[config.mk]
export PLATFORM = asap7
export DESIGN_NAME = cipher_stream_ctrl
export DESIGN_NICKNAME = d
export VERILOG_FILES = /design/src/rtl/cipher_pkg.sv /design/src/rtl/char_cipher_core.sv /design/src/rtl/cipher_stream_ctrl.sv
export SDC_FILE = /design/constraint.sdc
export NUM_CORES = 1
export LEC_CHECK = 0
export ABC_CLOCK_PERIOD_IN_PS = 900
export BUFFER_PORTS_ARGS = -buffer_cell BUFx2_ASAP7_75t_R
export CAP_MARGIN = 20
export CORE_MARGIN = 1
export CORE_UTILIZATION = 60
export CORNER = WC
export CTS_CLUSTER_DIAMETER = 50
export DETAILED_ROUTE_END_ITERATION = 7
export PLACE_DENSITY = 0.83
export SYNTH_ARGS = -nofsm -noshare
export SYNTH_HDL_FRONTEND = slang
export SYNTH_SLANG_ARGS = --single-unit
[constraint.sdc]
# times in ps, capacitances in fF
create_clock -name clk -period 900 [get_ports clk]
set_input_delay 45 -clock clk [delete_from_list [all_inputs] [get_ports clk]]
set_output_delay 45 -clock clk [all_outputs]
set_load 0.5 [all_outputs]
[src/rtl/cipher_pkg.sv]
// rtl/cipher_pkg.sv - shared constants and FSM state type for the cipher stream controller
// Purpose: mode encodings, modulus, character bounds and the controller state enum.
// Ports: none (package).
package cipher_pkg;

    localparam logic [1:0] MODE_ENC  = 2'b01;
    localparam logic [1:0] MODE_DEC  = 2'b10;
    localparam logic [7:0] P_MOD     = 8'd227;
    localparam logic [7:0] NULL_CHAR = 8'h00;
    localparam logic [7:0] LOWER_A   = 8'h61;
    localparam logic [7:0] LOWER_Z   = 8'h7A;

    typedef enum logic [1:0] {
        ST_IDLE  = 2'd0,
        ST_RUN   = 2'd1,
        ST_FLUSH = 2'd2,
        ST_ERR   = 2'd3
    } state_e;

endpackage

[src/rtl/char_cipher_core.sv]
// rtl/char_cipher_core.sv - combinational mod-227 encrypt/decrypt of one character
// Purpose: computes the ciphered character and flags whether it is legal for the mode.
// Ports:
//   mode_i       [1:0] MODE_ENC / MODE_DEC, anything else yields valid_char_o = 0
//   char_i       [7:0] input character
//   key_i        [7:0] key, assumed < P_MOD
//   result_o     [7:0] processed character
//   valid_char_o       character is legal for the selected mode
module char_cipher_core
    import cipher_pkg::*;
(
    input  logic [1:0] mode_i,
    input  logic [7:0] char_i,
    input  logic [7:0] key_i,
    output logic [7:0] result_o,
    output logic       valid_char_o
);

    logic [8:0] sum9;

    // Results always land below 227, so 8-bit wrap-around arithmetic is exact
    // once the correct branch is chosen; only the encrypt compare needs 9 bits.
    assign sum9 = {1'b0, char_i} + {1'b0, key_i};

    always_comb begin
        result_o     = char_i;
        valid_char_o = 1'b0;
        case (mode_i)
            MODE_ENC: begin
                valid_char_o = (char_i >= LOWER_A) && (char_i <= LOWER_Z);
                if (sum9 >= {1'b0, P_MOD}) begin
                    result_o = char_i + key_i - P_MOD;
                end else begin
                    result_o = char_i + key_i;
                end
            end
            MODE_DEC: begin
                valid_char_o = (char_i < P_MOD);
                if (char_i >= key_i) begin
                    result_o = char_i - key_i;
                end else begin
                    result_o = char_i + P_MOD - key_i;
                end
            end
            default: begin
                result_o     = char_i;
                valid_char_o = 1'b0;
            end
        endcase
    end

endmodule

[src/rtl/cipher_stream_ctrl.sv]
// rtl/cipher_stream_ctrl.sv - streaming mod-227 cipher controller with one-entry output register
// Purpose: accepts a null-terminated character stream, encrypts or decrypts each
// character, and reports busy/done/err status and the output character count.
// Build option: CIPHER_CTRL_SKIP_INVALID_EN drops invalid characters and keeps
// running instead of aborting the message.
// Ports:
//   clk, rst_n                      clock, asynchronous active-low reset
//   start, mode[1:0], key[7:0]      message start pulse with mode/key sampled on it
//   in_valid, in_ready, in_char     input character handshake
//   out_valid, out_ready, out_char  output character handshake
//   busy, done, err                 status; done/err are single-cycle pulses
//   char_count[7:0]                 non-terminator characters output this message
module cipher_stream_ctrl
    import cipher_pkg::*;
(
    input  logic       clk,
    input  logic       rst_n,
    input  logic       start,
    input  logic [1:0] mode,
    input  logic [7:0] key,
    input  logic       in_valid,
    output logic       in_ready,
    input  logic [7:0] in_char,
    output logic       out_valid,
    input  logic       out_ready,
    output logic [7:0] out_char,
    output logic       busy,
    output logic       done,
    output logic       err,
    output logic [7:0] char_count
);

    state_e     state_q, state_d;
    logic [1:0] mode_q, mode_d;
    logic [7:0] key_q, key_d;
    logic       out_valid_q, out_valid_d;
    logic [7:0] out_char_q, out_char_d;
    logic [7:0] count_q, count_d;
    logic       done_q, done_d;
    logic       err_q, err_d;

    logic       accept;
    logic       consume;
    logic       start_legal;
    logic       overflow;
    logic [7:0] core_result;
    logic       core_valid;

    char_cipher_core u_core (
        .mode_i       (mode_q),
        .char_i       (in_char),
        .key_i        (key_q),
        .result_o     (core_result),
        .valid_char_o (core_valid)
    );

    assign accept      = in_valid && in_ready;
    assign consume     = out_valid_q && out_ready;
    assign start_legal = ((mode == MODE_ENC) || (mode == MODE_DEC)) && (key < P_MOD);
    // In RUN the output register only ever holds a non-terminator, so counted
    // plus pending characters is count_q + out_valid_q; one more must not pass 255.
    assign overflow    = ({1'b0, count_q} + {8'd0, out_valid_q}) >= 9'd255;

    always_ff @(posedge clk or negedge rst_n) begin
        if (!rst_n) begin
            state_q <= ST_IDLE;
        end else begin
            state_q <= state_d;
        end
    end

    always_ff @(posedge clk or negedge rst_n) begin
        if (!rst_n) begin
            mode_q      <= 2'b00;
            key_q       <= 8'h00;
            out_valid_q <= 1'b0;
            out_char_q  <= 8'h00;
            count_q     <= 8'h00;
            done_q      <= 1'b0;
            err_q       <= 1'b0;
        end else begin
            mode_q      <= mode_d;
            key_q       <= key_d;
            out_valid_q <= out_valid_d;
            out_char_q  <= out_char_d;
            count_q     <= count_d;
            done_q      <= done_d;
            err_q       <= err_d;
        end
    end

    always_comb begin
        state_d     = state_q;
        mode_d      = mode_q;
        key_d       = key_q;
        out_valid_d = out_valid_q;
        out_char_d  = out_char_q;
        count_d     = count_q;
        done_d      = 1'b0;
        err_d       = 1'b0;

        if (consume) begin
            out_valid_d = 1'b0;
            if (state_q == ST_RUN) begin
                count_d = count_q + 8'd1;
            end
        end

        case (state_q)
            ST_IDLE: begin
                if (start) begin
                    if (start_legal) begin
                        state_d = ST_RUN;
                        mode_d  = mode;
                        key_d   = key;
                        count_d = 8'h00;
                    end else begin
                        err_d = 1'b1;
                    end
                end
            end
            ST_RUN: begin
                if (accept) begin
                    if (in_char == NULL_CHAR) begin
                        out_valid_d = 1'b1;
                        out_char_d  = NULL_CHAR;
                        state_d     = ST_FLUSH;
                    end else if (overflow) begin
                        err_d       = 1'b1;
                        out_valid_d = 1'b0;
                        state_d     = ST_ERR;
                    end else if (!core_valid) begin
                        err_d = 1'b1;
`ifdef CIPHER_CTRL_SKIP_INVALID_EN
                        // Dropped: the output register keeps whatever the consume above left.
`else
                        out_valid_d = 1'b0;
                        state_d     = ST_ERR;
`endif
                    end else begin
                        out_valid_d = 1'b1;
                        out_char_d  = core_result;
                    end
                end
            end
            ST_FLUSH: begin
                if (consume) begin
                    done_d  = 1'b1;
                    state_d = ST_IDLE;
                end
            end
            ST_ERR: begin
                out_valid_d = 1'b0;
                state_d     = ST_IDLE;
            end
            default: begin
                state_d = ST_IDLE;
            end
        endcase
    end

    always_comb begin
        in_ready   = (state_q == ST_RUN) && (!out_valid_q || out_ready);
        busy       = (state_q != ST_IDLE);
        out_valid  = out_valid_q;
        out_char   = out_char_q;
        done       = done_q;
        err        = err_q;
        char_count = count_q;
    end

endmodule

# Yosys cells after proc, flatten, opt, wreduce, memory -nomap -nowiden
# Index checks and enable logic that the tools add are counted.
[classes]
div = 0
n_reduce_logical = 15
n_addsub = 8
n_eq_ne = 13
mul = 0
n_bitwise = 0
n_lt_le_gt_ge = 7
muxes = 35
shifts = 0
[op_table]
columns = ["operator", "n"]
rows = [
  ["two-way mux 8 bit", 10],
  [">= comparator 9 x 8 -> 1 bit, second input constant", 2],
  ["< comparator 8 bit, second input constant", 2],
  ["case mux 8 bit (2 select lines)", 1],
  ["subtractor 8 bit", 2],
  ["two-way mux 2 bit", 7],
  ["two-way mux 1 bit", 13],
  ["adder 8 x 1 -> 9 bit", 1],
  ["adder 8 x 8 -> 9 bit", 1],
  ["adder 8 x 1 -> 8 bit, second input constant", 1],
  ["adder 8 bit", 1],
  ["adder 8 bit, second input constant", 1],
  ["equality test 2 bit, second input constant", 4],
  [">= comparator 8 x 7 -> 1 bit, second input constant", 1],
  [">= comparator 8 bit", 1],
  ["<= comparator 8 x 7 -> 1 bit, second input constant", 1],
  ["logical NOT 8 bit", 1],
  ["inequality test 2 bit, second input constant", 4],
  ["case mux 2 bit (4 select lines)", 1],
  ["subtractor 8 bit, second input constant", 1],
  ["equality test 2 x 1 -> 1 bit, second input constant", 3],
  ["case mux 1 bit (2 select lines)", 3],
  ["logical AND 1 bit", 5],
  ["AND reduction 5 bit", 1],
  ["other kinds (8)", 10],
]
[word_totals]
romBits = 0
wordCells = 86
ram_bits = 0
in_bits = 23
memories = 0
latchBits = 0
ff_bits = 31
out_inout_bits = 21

# Logic depth before layout (Yosys ltp)
# Gate-level depths: netlist of run 1.
[depth]
depth_word = 8
ltp_mapped = 15
depth_no_buf = 14

# By module
# A second synthesis of run 1 with hierarchy kept.
[hier_totals]
cells_unflattened = 346
hier_area_um2 = 44.192
[modules_own_cells]
columns = ["module", "cells_each", "instances", "area_per_inst_um2"]
rows = [
  ["cipher_stream_ctrl", 164, 1, 24.203],
  ["char_cipher_core", 182, 1, 19.989],
]

# Worst setup path after synthesis of run 1
# Ideal clock, no wire load.
[synth_timing]
path_kind = "reg2reg"
start = "register key_q[2]"
end = "register out_char_q[5] (netlist: out_char[5])"
t_arrival_ps = 702.4
stages_incl_launch_ff = 16
slack_ps = 158.8
setup_ps = 38.8
period_less_slack_ps = 741.2
path_cell_list = "DFFASRHQNx1 -> BUFx2 -> INVx2 -> AOI221x1 -> AO221x1 -> NAND2x1 -> MAJx2 -> MAJx2 -> FAx1 -> INVx1 -> AND2x2 -> OAI21x1 -> NAND2x1 -> OA21x2 -> OA211x2 -> OAI22x1"
[synth_via]
elab_chain_len = 7
word_cells_on_any_way = 13
[synth_lines]
columns = ["element", "line", "source"]
rows = [
  ["start: declaration", "cipher_stream_ctrl.sv:35", "logic [7:0] key_q, key_d;"],
  ["start signal: assignment", "cipher_stream_ctrl.sv:83", "key_q <= key_d;"],
  ["adder 8 bit or adder 8 x 8 -> 9 bit (tied branches)", "char_cipher_core.sv:32, char_cipher_core.sv:34, char_cipher_core.sv:23", ""],
  ["subtractor 8 bit or >= comparator 9 x 8 -> 1 bit (tied branches)", "char_cipher_core.sv:32, char_cipher_core.sv:31", ""],
  ["two-way mux 8 bit", "char_cipher_core.sv:31", "if (sum9 >= {1'b0, P_MOD}) begin"],
  ["case mux 8 bit (2 select lines) *", "char_cipher_core.sv:28", "case (mode_i)"],
  ["two-way mux 8 bit *", "cipher_stream_ctrl.sv:132", "end else if (!core_valid) begin"],
  ["two-way mux 8 bit *", "cipher_stream_ctrl.sv:128", "end else if (overflow) begin"],
  ["two-way mux 8 bit *", "cipher_stream_ctrl.sv:124", "if (in_char == NULL_CHAR) begin"],
  ["end signal: assignment", "cipher_stream_ctrl.sv:85", "out_char_q <= out_char_d;"],
  ["end: declaration", "cipher_stream_ctrl.sv:37", "logic [7:0] out_char_q, out_char_d;"],
]
# Mark *: on every way between the ends. The rest lies on a longest branch, timed or not. The select of a mux whose other input is x is not followed.
# A chain may end at the register's enable or synchronous reset.

# Final worst setup path of run 1
[layout_timing]
start = "register key_q[0]"
end = "register out_char_q[5] (netlist: out_char[5])"
# The elaborated chain is that of the path after synthesis.

==> results of run 1 <==
## worst paths after layout
path                                          from                      end  slack, ps  cells after the start
setup reg to reg              key_q[0]$_DFFE_PN0P_  out_char[5]$_DFFE_PN0P_         82                     14
setup / recovery              key_q[0]$_DFFE_PN0P_  out_char[5]$_DFFE_PN0P_         82                     14
hold / removal                              key[6]     key_q[6]$_DFFE_PN0P_          8                      3
hold reg to reg            out_char[5]$_DFFE_PN0P_  out_char[5]$_DFFE_PN0P_         84                      1
min in group asynchronous                    rst_n      out_valid$_DFF_PN0_         17                      2
max in group asynchronous                    rst_n     key_q[3]$_DFFE_PN0P_        829                      2
## Yosys cell counts (2+ instances only)
library cell | instances | area (um2)
OR5x1 | 3 | 0.350
AOI21x1 | 6 | 0.700
NOR2x1 | 14 | 1.22
AO32x1 | 4 | 0.467
FAx1 | 9 | 1.84
AND2x2 | 20 | 1.75
NAND3x1 | 3 | 0.481
INVx2 | 3 | 0.175
XOR2x2 | 8 | 1.28
OAI21x1 | 4 | 0.467
BUFx6f | 3 | 0.437
AO221x1 | 5 | 0.729
MAJx2 | 7 | 0.919
AO21x1 | 29 | 2.54
AOI22x1 | 2 | 0.292
AND5x1 | 2 | 0.233
BUFx3 | 5 | 0.437
AND4x1 | 7 | 0.714
OR3x1 | 14 | 1.22
OR4x1 | 10 | 1.02
OA211x2 | 11 | 1.28
OAI22x1 | 2 | 0.292
AOI211x1 | 4 | 0.700
AND3x1 | 23 | 2.01
DFFASRHQNx1 | 31 | 11.8
AOI221x1 | 2 | 0.408
XNOR2x2 | 24 | 3.85
OR2x2 | 15 | 1.31
OA21x2 | 14 | 1.43
OA31x2 | 2 | 0.437
NAND2x1 | 26 | 2.27
INVx1 | 45 | 1.97
BUFx2 | 12 | 0.875
## layer usage
metal	vias to the layer above	wire, um	track usage [%]
M1	1371	-	-
M2	1944	324	22.7
M3	279	479	20.7
M4	38	122	3.24
M5	0	30	2.64
M6	0	0	0
M7	-	0	0
## registers in the layout, indices dropped and copies added, names as in the netlist
signal      cells
char_count      8
key_q           8
out_char        8
mode_q          2
state_q         2
done            1
err             1
out_valid       1
## worst max-delay path, delay by kind of cell (launching register included)
kind                       cells  cell delay (ps)
DFF                            1              117
adders and majority gates      3              244
and+or+nand+nor                3              103
AOI/OAI and AO/OA              6              226
buffers and inverters          2               96
## kinds of logic after synthesis
group	share of synthesized area, %
compound gates	22.3
xor+xnor	11.0
fa+ha+maj	5.89
buf+inv	8.73
flops	25.1
other cells	0.0935
simple gates	26.9
## area by class of cell
cell class / instances / share of cell area [%]
sequential: 31 / 22.4
clock inverter: 1 / 0.139
tap: 64 / 3.56
inverter: 49 / 4.22
tie: 31 / 2.58
clock buffer: 7 / 1.42
timing repair buffer: 49 / 6.81
multi-input combinational: 274 / 58.9
## timing repair
action	CTS	global route
hold endpoints to repair	22	0
hold buffers	5	0
setup buffers	0	0
## metrics by stage
| stage | power (mW) | instance area [um2] | hold slack [ps] |
|---|---|---|---|
| 4_1_cts | 0.316 | 52.5 | 5.81 |
| 3_3_place_gp | 0.289 | 51.3 | 78.2 |
| 6_report | 0.317 | 52.5 | 7.99 |
| 3_5_place_dp | 0.292 | 51.3 | 78.8 |
| 5_1_grt | 0.329 | 52.5 | 2.80 |
| 2_1_floorplan | 0.267 | 48.1 | 16.8 |
## power by group through the flow
stage / sequential [mW] / clock [mW] / combinational, mW
after floorplan: 0.0556 / 0 / 0.212
after global placement: 0.0600 / 0 / 0.229
after detailed placement: 0.0605 / 0 / 0.232
after CTS: 0.0596 / 0.0238 / 0.232
after global routing: 0.0611 / 0.0246 / 0.243
final: 0.0596 / 0.0236 / 0.234
==> results.yml, run 1 <==
route:
  route.detailed.wl_per_inst_um: 1.89
  drtIter0Drc: 134
  wl_um: 956
  ant_nets: 0
  drt_pass1_iterations: 4
  vias: 3632
  vias_per_cell: 7.18
  drc: 0
placed_design:
  dp_hpwl_um: 778
  dp.cells: 493
  port_buffers: 43
  dpl_worst_slack_ps: 97.4
  gp_congestion: 0.572
cells_and_area:
  diodes: 0
  num-nets-final: 473
  final_common_cell: "BUFx2"
  final_cells: 506
  postLayoutCoreUtil_pct: 69.0
  drive_above_1_share_pct: 37.3
  regArea_um2: 11.8
  syn2layout_area_growth_pct: 12.2
  multi_input_area_um2: 30.9
  layout_common_cells: "BUFx2 (54), INVx1 (45), DFFASRHQNx1 (31), TIEHIx1 (31), AO21x1 (29)"
  n_fill_cell: 425
sta:
  fin_crit_sh_pct: 90.9
  timing.setup.tns_ps: 0
  clock-skew-final_ps: 7.16
  worst_pin_slew_ps: 212
  relSlewSlack_pct: 33.6
  rsz0062_at_grt: "false"
  fmax_mhz: 1220
  setup_violations: 0
  hold_violations: 0
  slew_viol_final: 0
  layout_setup_ws_ps: 81.8
  fin_crit_ps: 818
grt:
  grt_usage_pct: 10.1
  grt_pass1_wl_um: 1570
  grt_max_degree: 32
  grt_pass1_vias: 3365
  gr-total-overflow: 0
die:
  rows: 32
  boundaryPins: 44
  coreArea_um2: 76.0
  design.die.area_um2: 117
  start_util_pct: 61.5
  die_h_um: 10.8
  die_w_um: 10.8
clocking:
  insertion_delay_ps: 79
  cts_sinks: 31
  ctsResizeCount: 0
  clk_pin_slew_ps: 51
  htreeDepth: 2
  tritoncts: "done"
  cts_root_buffer: "BUFx2"
  cts_buffers: 5
  cts.path.max_buffers: 2
synthesis:
  seq_area_frac_synth_pct: 25.1
  yosysWarningCount: 1
  syn_avg_cell_area_um2: 0.124
  postSynthCellCount: 376
  synth_async_sr_flop_share_pct: 100
  synthFlopType: "DFFASRHQNx1"
  synth-seq-cells: 31
  ys_types: 40
  synth_area_um2: 46.8
run:
  timing.max_cap.violations: 0
pwr:
  internal_power_mw: 0.178
  leakage_nw: 486
  p_switching_mw: 0.138
  ir_worst_vdd_mv: 1.77
  clkPwrFrac_pct: 7.4
  power_frac_seq_pct: 18.8
  switching_share_pct: 43.6
  combPwrFrac_pct: 73.7
  p_per_area_mw_per_mm2: 6040
status:
  status: "finished clean"
setup_path:
  worstPathMaxFanout: 9
  crit_chain: "INVx1 > AOI221x1 > AO221x1 > NAND2x1 > MAJx2 > MAJx2 > FAx1 > INVx1 > AND2x2 > OAI21x1 > NAND2x1 > OA21x2 > OA211x2 > OAI22x1"
  crit_slowest_cell: "FAx1"
  max_stage_delay_ps: 163
  start_kind: "register"
  cp.required_ps: 948
  setup.worst_path.end_class: "register"
  arrival_ps: 866
  critPathKind: "register to register"
min_path:
  min_path_type: "primary input to register"
No activity file was read; power rests on OpenSTA's default activity.
==> inputs of run 2 (changes only) <==
--- a/config.mk
+++ b/config.mk
@@ -5,15 +5,15 @@
 export SDC_FILE = /design/constraint.sdc
 export NUM_CORES = 1
 export LEC_CHECK = 0
-export ABC_CLOCK_PERIOD_IN_PS = 900
+export ABC_CLOCK_PERIOD_IN_PS = 1030
 export BUFFER_PORTS_ARGS = -buffer_cell BUFx2_ASAP7_75t_R
 export CAP_MARGIN = 20
-export CORE_MARGIN = 1
-export CORE_UTILIZATION = 60
+export CORE_MARGIN = 1.2
+export CORE_UTILIZATION = 62
 export CORNER = WC
 export CTS_CLUSTER_DIAMETER = 50
 export DETAILED_ROUTE_END_ITERATION = 7
-export PLACE_DENSITY = 0.83
+export PLACE_DENSITY = 0.86
 export SYNTH_ARGS = -nofsm -noshare
 export SYNTH_HDL_FRONTEND = slang
 export SYNTH_SLANG_ARGS = --single-unit
==> constraint.sdc (replaced) <==
# times in ps, capacitances in fF
create_clock -name clk -period 1030 [get_ports clk]
set_input_delay 51.5 -clock clk [delete_from_list [all_inputs] [get_ports clk]]
set_output_delay 51.5 -clock clk [all_outputs]
set_load 0.5 [all_outputs]
==> results.yml, run 2 (synthesis results as in run 1) <==
status:
  status: "finished clean"
setup_path:
  setup.worst_path.end_class: "register"
  rrSetupSlack_ps: 185
  arrival_ps: 892
  crit_end: "out_char[5]$_DFFE_PN0P_"
  start_kind: "register"
  r2r-start: "key_q[2]$_DFFE_PN0P_"
  rr_worst_depth: 14
  worstPathMaxFanout: 10
  cp.required_ps: 1077
  critPathKind: "register to register"
  crit_path_start: "key_q[2]$_DFFE_PN0P_"
  r2r-end: "out_char[5]$_DFFE_PN0P_"
clocking:
  tritoncts: "done"
  cts_root_buffer: "BUFx2"
  cts_buffers: 5
  cts_sinks: 31
  ctsResizeCount: 0
  insertion_delay_ps: 77
  htreeDepth: 2
  hold_buffers: 1
  cts.path.max_buffers: 2
  cts_setup_buffers: 0
  clk_pin_slew_ps: 50
cells_and_area:
  diodes: 0
  fin_area_um2: 52.1
  syn2layout_area_growth_pct: 11.4
  drive_above_1_share_pct: 36.8
  n_fill_cell: 386
  final_common_cell: "BUFx2"
  num-nets-final: 470
  layout_common_cells: "BUFx2 (51), INVx1 (45), DFFASRHQNx1 (31), TIEHIx1 (31), AO21x1 (29)"
pwr:
  leakage_nw: 482
  combPwrFrac_pct: 73.6
  p_per_area_mw_per_mm2: 5280
  clkPwrFrac_pct: 7.1
  ir_worst_vdd_mv: 1.59
  p_switching_mw: 0.120
  switching_share_pct: 43.5
  power_frac_seq_pct: 19.2
  internal_power_mw: 0.155
sta:
  worst_pin_slew_ps: 205
  fin_crit_ps: 845
  fin_crit_sh_pct: 82.1
  setup_violations: 0
  fmax_mhz: 1180
  clock-skew-final_ps: 7.44
  rsz0062_at_grt: "false"
  hold_violations: 0
  timing.setup.tns_ps: 0
  slew_viol_final: 0
  relSlewSlack_pct: 35.8
run:
  timing.max_cap.violations: 0
grt:
  grt_pass1_vias: 3293
  grt_max_degree: 32
  grt_usage_pct: 9.74
  gr-total-overflow: 0
  grt_pass1_wl_um: 1560
route:
  ant_nets: 0
  vias_per_cell: 7.12
  wl_um: 961
  drtIter0Drc: 115
  vias: 3562
  drt_pass1_iterations: 4
  drc: 0
  route.detailed.wl_per_inst_um: 1.92
die:
  die_w_um: 11.1
  boundaryPins: 44
  coreArea_um2: 72.3
  start_util_pct: 64.7
  die_h_um: 11.1
  rows: 31
  design.die.area_um2: 123
placed_design:
  gp_congestion: 0.589
  port_buffers: 43
  dp_hpwl_um: 771
  place_area_um2: 51.2
min_path:
  min_path_type: "primary input to asynchronous set/reset pin"
[run 2: worst min-delay path by stage]
stage	start	endpoint	slack [ps]	cells past startpoint
after global placement	out_char[5]$_DFFE_PN0P_	out_char[5]$_DFFE_PN0P_	83	1
after floorplan	rst_n	char_count[0]$_DFF_PN0_	23	0
final	rst_n	out_char[5]$_DFFE_PN0P_	3	1
after CTS	key[3]	key_q[3]$_DFFE_PN0P_	0.02	2
after global routing	start	err$_DFF_PN0_	2	2
after detailed placement	out_char[5]$_DFFE_PN0P_	out_char[5]$_DFFE_PN0P_	84	1
[run 2: cell type report]
type                       count  area, um2  area share, %
timing repair buffer          46       3.35           6.43
tie                           31       1.36           2.60
tap                           62       1.81           3.47
sequential                    31       11.8           22.5
inverter                      49       2.22           4.25
multi-input combinational    274       30.9           59.3
clock buffer                   7      0.744           1.43
[run 2: critical path: stages, from the launching register on]
cell         delay, ps
DFFASRHQNx1        147
INVx2               45
AOI221x1            48
AO221x1             58
NAND2x1             37
MAJx2               45
MAJx2               38
FAx1               160
INVx1               48
AND2x2              46
OAI21x1             13
NAND2x1             20
OA21x2              38
OA211x2             50
OAI22x1             22
[run 2: metal layers]
metal  part of all wire (%)  GRT usage (%)  routed length [um]
M2                       34           22.1                 328
M3                       49           19.7                 472
M4                       13           3.04                 127
M5                      3.4           2.50                  33
M6                        0              0                   0
M7                        0              0                   0
[run 2: metrics by stage]
step / setup slack (ps) / hold slack, ps / total power, mW / instances / utilization, %
global route: 148 / 2.22 / 0.288 / 500 / 72.1
global placement: 220 / 83.2 / 0.252 / 490 / 70.8
floorplan: 289 / 23.3 / 0.234 / 406 / -
detailed placement: 200 / 84.5 / 0.255 / 490 / 70.8
CTS: 192 / 0.0200 / 0.275 / 498 / 71.9
finish: 185 / 2.64 / 0.275 / 500 / 72.1
[run 2: power groups by stage]
stage / clock, mW / sequential, mW / combinational [mW]
2_1_floorplan: 0 / 0.0486 / 0.185
4_1_cts: 0.0200 / 0.0530 / 0.202
3_5_place_dp: 0 / 0.0538 / 0.201
6_report: 0.0197 / 0.0530 / 0.203
5_1_grt: 0.0208 / 0.0542 / 0.213
3_3_place_gp: 0 / 0.0534 / 0.198
==> inputs of run 3 (changes only) <==
--- a/config.mk
+++ b/config.mk
@@ -5,15 +5,15 @@
 export SDC_FILE = /design/constraint.sdc
 export NUM_CORES = 1
 export LEC_CHECK = 0
-export ABC_CLOCK_PERIOD_IN_PS = 1030
+export ABC_CLOCK_PERIOD_IN_PS = 680
 export BUFFER_PORTS_ARGS = -buffer_cell BUFx2_ASAP7_75t_R
 export CAP_MARGIN = 20
 export CORE_MARGIN = 1.2
-export CORE_UTILIZATION = 62
+export CORE_UTILIZATION = 54
 export CORNER = WC
 export CTS_CLUSTER_DIAMETER = 50
 export DETAILED_ROUTE_END_ITERATION = 7
-export PLACE_DENSITY = 0.86
+export PLACE_DENSITY = 0.79
 export SYNTH_ARGS = -nofsm -noshare
 export SYNTH_HDL_FRONTEND = slang
 export SYNTH_SLANG_ARGS = --single-unit
==> constraint.sdc (replaced) <==
# times in ps, capacitances in fF
create_clock -name clk -period 680 [get_ports clk]
set_input_delay 34 -clock clk [delete_from_list [all_inputs] [get_ports clk]]
set_output_delay 34 -clock clk [all_outputs]
set_load 0.5 [all_outputs]
==> results.yml, run 3 (synthesis results as in run 1) <==
pwr:
  p_per_area_mw_per_mm2: 7950
  power_frac_seq_pct: 17.1
  leakage_nw: 528
  switching_share_pct: 42.6
  internal_power_mw: 0.253
  clkPwrFrac_pct: 7.0
  ir_worst_vdd_mv: 2.50
  power_mw: 0.441
  p_switching_mw: 0.188
  combPwrFrac_pct: 75.9
setup_path:
  crit_chain: "NAND2x2 > FAx1 > BUFx2 > AND2x2 > AOI211x1 > FAx1 > XOR2x2 > OR4x1 > AND2x2 > OA211x2 > OA211x2 > AOI211x1"
  path_depth: 12
  rrSetupSlack_ps: -11
  r2r-end: "out_char[6]$_DFFE_PN0P_"
  setup.worst_path.end_class: "register"
  max_stage_delay_ps: 115
  crit_path_start: "key_q[3]$_DFFE_PN0P_"
  arrival_ps: 738
  worstPathMaxFanout: 2
  r2r-start: "key_q[3]$_DFFE_PN0P_"
  critPathKind: "register to register"
  crit_slowest_cell: "DFFASRHQNx1"
  crit_end: "out_char[6]$_DFFE_PN0P_"
  cp.required_ps: 726
  rr_worst_depth: 12
  start_kind: "register"
  path_buf_inv: 1
  cp_top_family: "compound AO/OA/AOI/OAI gates"
placed_design:
  dp_hpwl_um: 814
  dpl_worst_slack_ps: 1.33
  gp_congestion: 0.591
  port_buffers: 43
  place_area_um2: 53.0
die:
  boundaryPins: 44
  die_w_um: 11.7
  die_h_um: 11.7
  design.die.area_um2: 137
  rows: 33
  coreArea_um2: 82.3
  start_util_pct: 56.9
route:
  ant_nets: 0
  vias: 3702
  wl_m4_um: 116
  wl_um: 995
  top_layer: "M5"
  wl_m3_um: 504
  drc: 0
  drtIter0Drc: 106
  vias_per_cell: 6.78
  drt_pass1_iterations: 4
  wl_m2_um: 342
  route.detailed.wl_per_inst_um: 1.82
clocking:
  cts_buffers: 5
  clk_pin_slew_ps: 53
  cts.path.max_buffers: 2
  cts_root_buffer: "BUFx2"
  tritoncts: "done"
  insertion_delay_ps: 79
  cts_sinks: 31
  htreeDepth: 2
cells_and_area:
  n_fill_cell: 434
  syn2layout_area_growth_pct: 18.6
  final_common_cell: "BUFx2"
  layout_common_cells: "BUFx2 (89), INVx1 (43), DFFASRHQNx1 (31), TIEHIx1 (31), AO21x1 (29)"
  diodes: 0
  drive_above_1_share_pct: 42.9
  num-nets-final: 511
  fin_area_um2: 55.5
sta:
  fmax_mhz: 1450
  clock-skew-final_ps: 8.55
  setup_violations: 1
  fin_hold_ws_ps: 2.52
  timing.setup.tns_ps: -11.2
  fin_crit_sh_pct: 102
  rsz0062_at_grt: "true"
  layout_setup_ws_ps: -11.2
  fin_crit_ps: 691
  relSlewSlack_pct: 34.0
  hold_violations: 0
  worst_pin_slew_ps: 211
  slew_viol_final: 0
status:
  violations: "setup timing"
  status: "finished with violations"
grt:
  grt_max_degree: 32
  grt_usage_pct: 8.88
  grt_pass1_vias: 3417
  gr-total-overflow: 0
  grt_pass1_wl_um: 1590
min_path:
  min_path_cells: 3
  hold_start: "mode[1]"
  min_path_type: "primary input to register"
run:
  timing.max_cap.violations: 0
[run 3: cell types whose count changed in the layout (fill, tap and decap cells not counted), sizes merged]
cell and delta:
BUF +41, INV +1
[run 3: worst register-to-register path: stages (launching register included)]
cell	delay, ps
DFFASRHQNx1	115
NAND2x2	35
FAx1	75
BUFx2	46
AND2x2	31
AOI211x1	37
FAx1	47
XOR2x2	49
OR4x1	56
AND2x2	33
OA211x2	54
OA211x2	57
AOI211x1	22
[run 3: how the worst min path moves through the flow]
stage | slack [ps] | end
4_1_cts | 0.5 | done$_DFF_PN0_
3_5_place_dp | 68 | done$_DFF_PN0_
2_1_floorplan | 6 | char_count[0]$_DFF_PN0_
6_report | 3 | mode_q[0]$_DFFE_PN0P_
5_1_grt | 2 | mode_q[0]$_DFFE_PN0P_
3_3_place_gp | 67 | done$_DFF_PN0_
[run 3: area by class of cell]
cell class	instances	area (um2)	area share, %
Clock buffer	7	0.744	1.34
Tap cell	66	1.92	3.47
Sequential cell	31	11.8	21.2
Inverter	49	2.29	4.13
Multi-Input combinational cell	274	31.0	55.8
Timing Repair Buffer	87	6.39	11.5
Tie cell	31	1.36	2.44
Clock inverter	1	0.0729	0.131
[run 3: through the flow]
stage | instances | utilization (%)
finish | 546 | 67.4
CTS | 535 | 66.4
floorplan | 406 | -
global route | 546 | 67.4
detailed placement | 516 | 64.5
global placement | 516 | 64.5
[run 3: power groups by stage]
stage          combinational (mW)  sequential (mW)  clock [mW]
2_1_floorplan               0.284           0.0741           0
3_3_place_gp                0.321           0.0767           0
3_5_place_dp                0.324           0.0769           0
4_1_cts                     0.326           0.0757      0.0311
5_1_grt                     0.350           0.0773      0.0328
6_report                    0.335           0.0755      0.0307
[run 3: metal layers]
| layer | track usage, % | vias up |
|---|---|---|
| M7 | 0 | - |
| M6 | 0 | 0 |
| M1 | - | 1447 |
| M4 | 2.60 | 36 |
| M5 | 2.23 | 0 |
| M3 | 19.1 | 224 |
| M2 | 19.0 | 1995 |
[run 3: repair_timing]
action / in CTS / in global routing
hold buffers: 11 / 1
setup endpoints to repair: 3 / 7
pin swaps: 0 / 4
resized for setup: 1 / 2
setup buffers: 0 / 10
hold endpoints to repair: 41 / 1
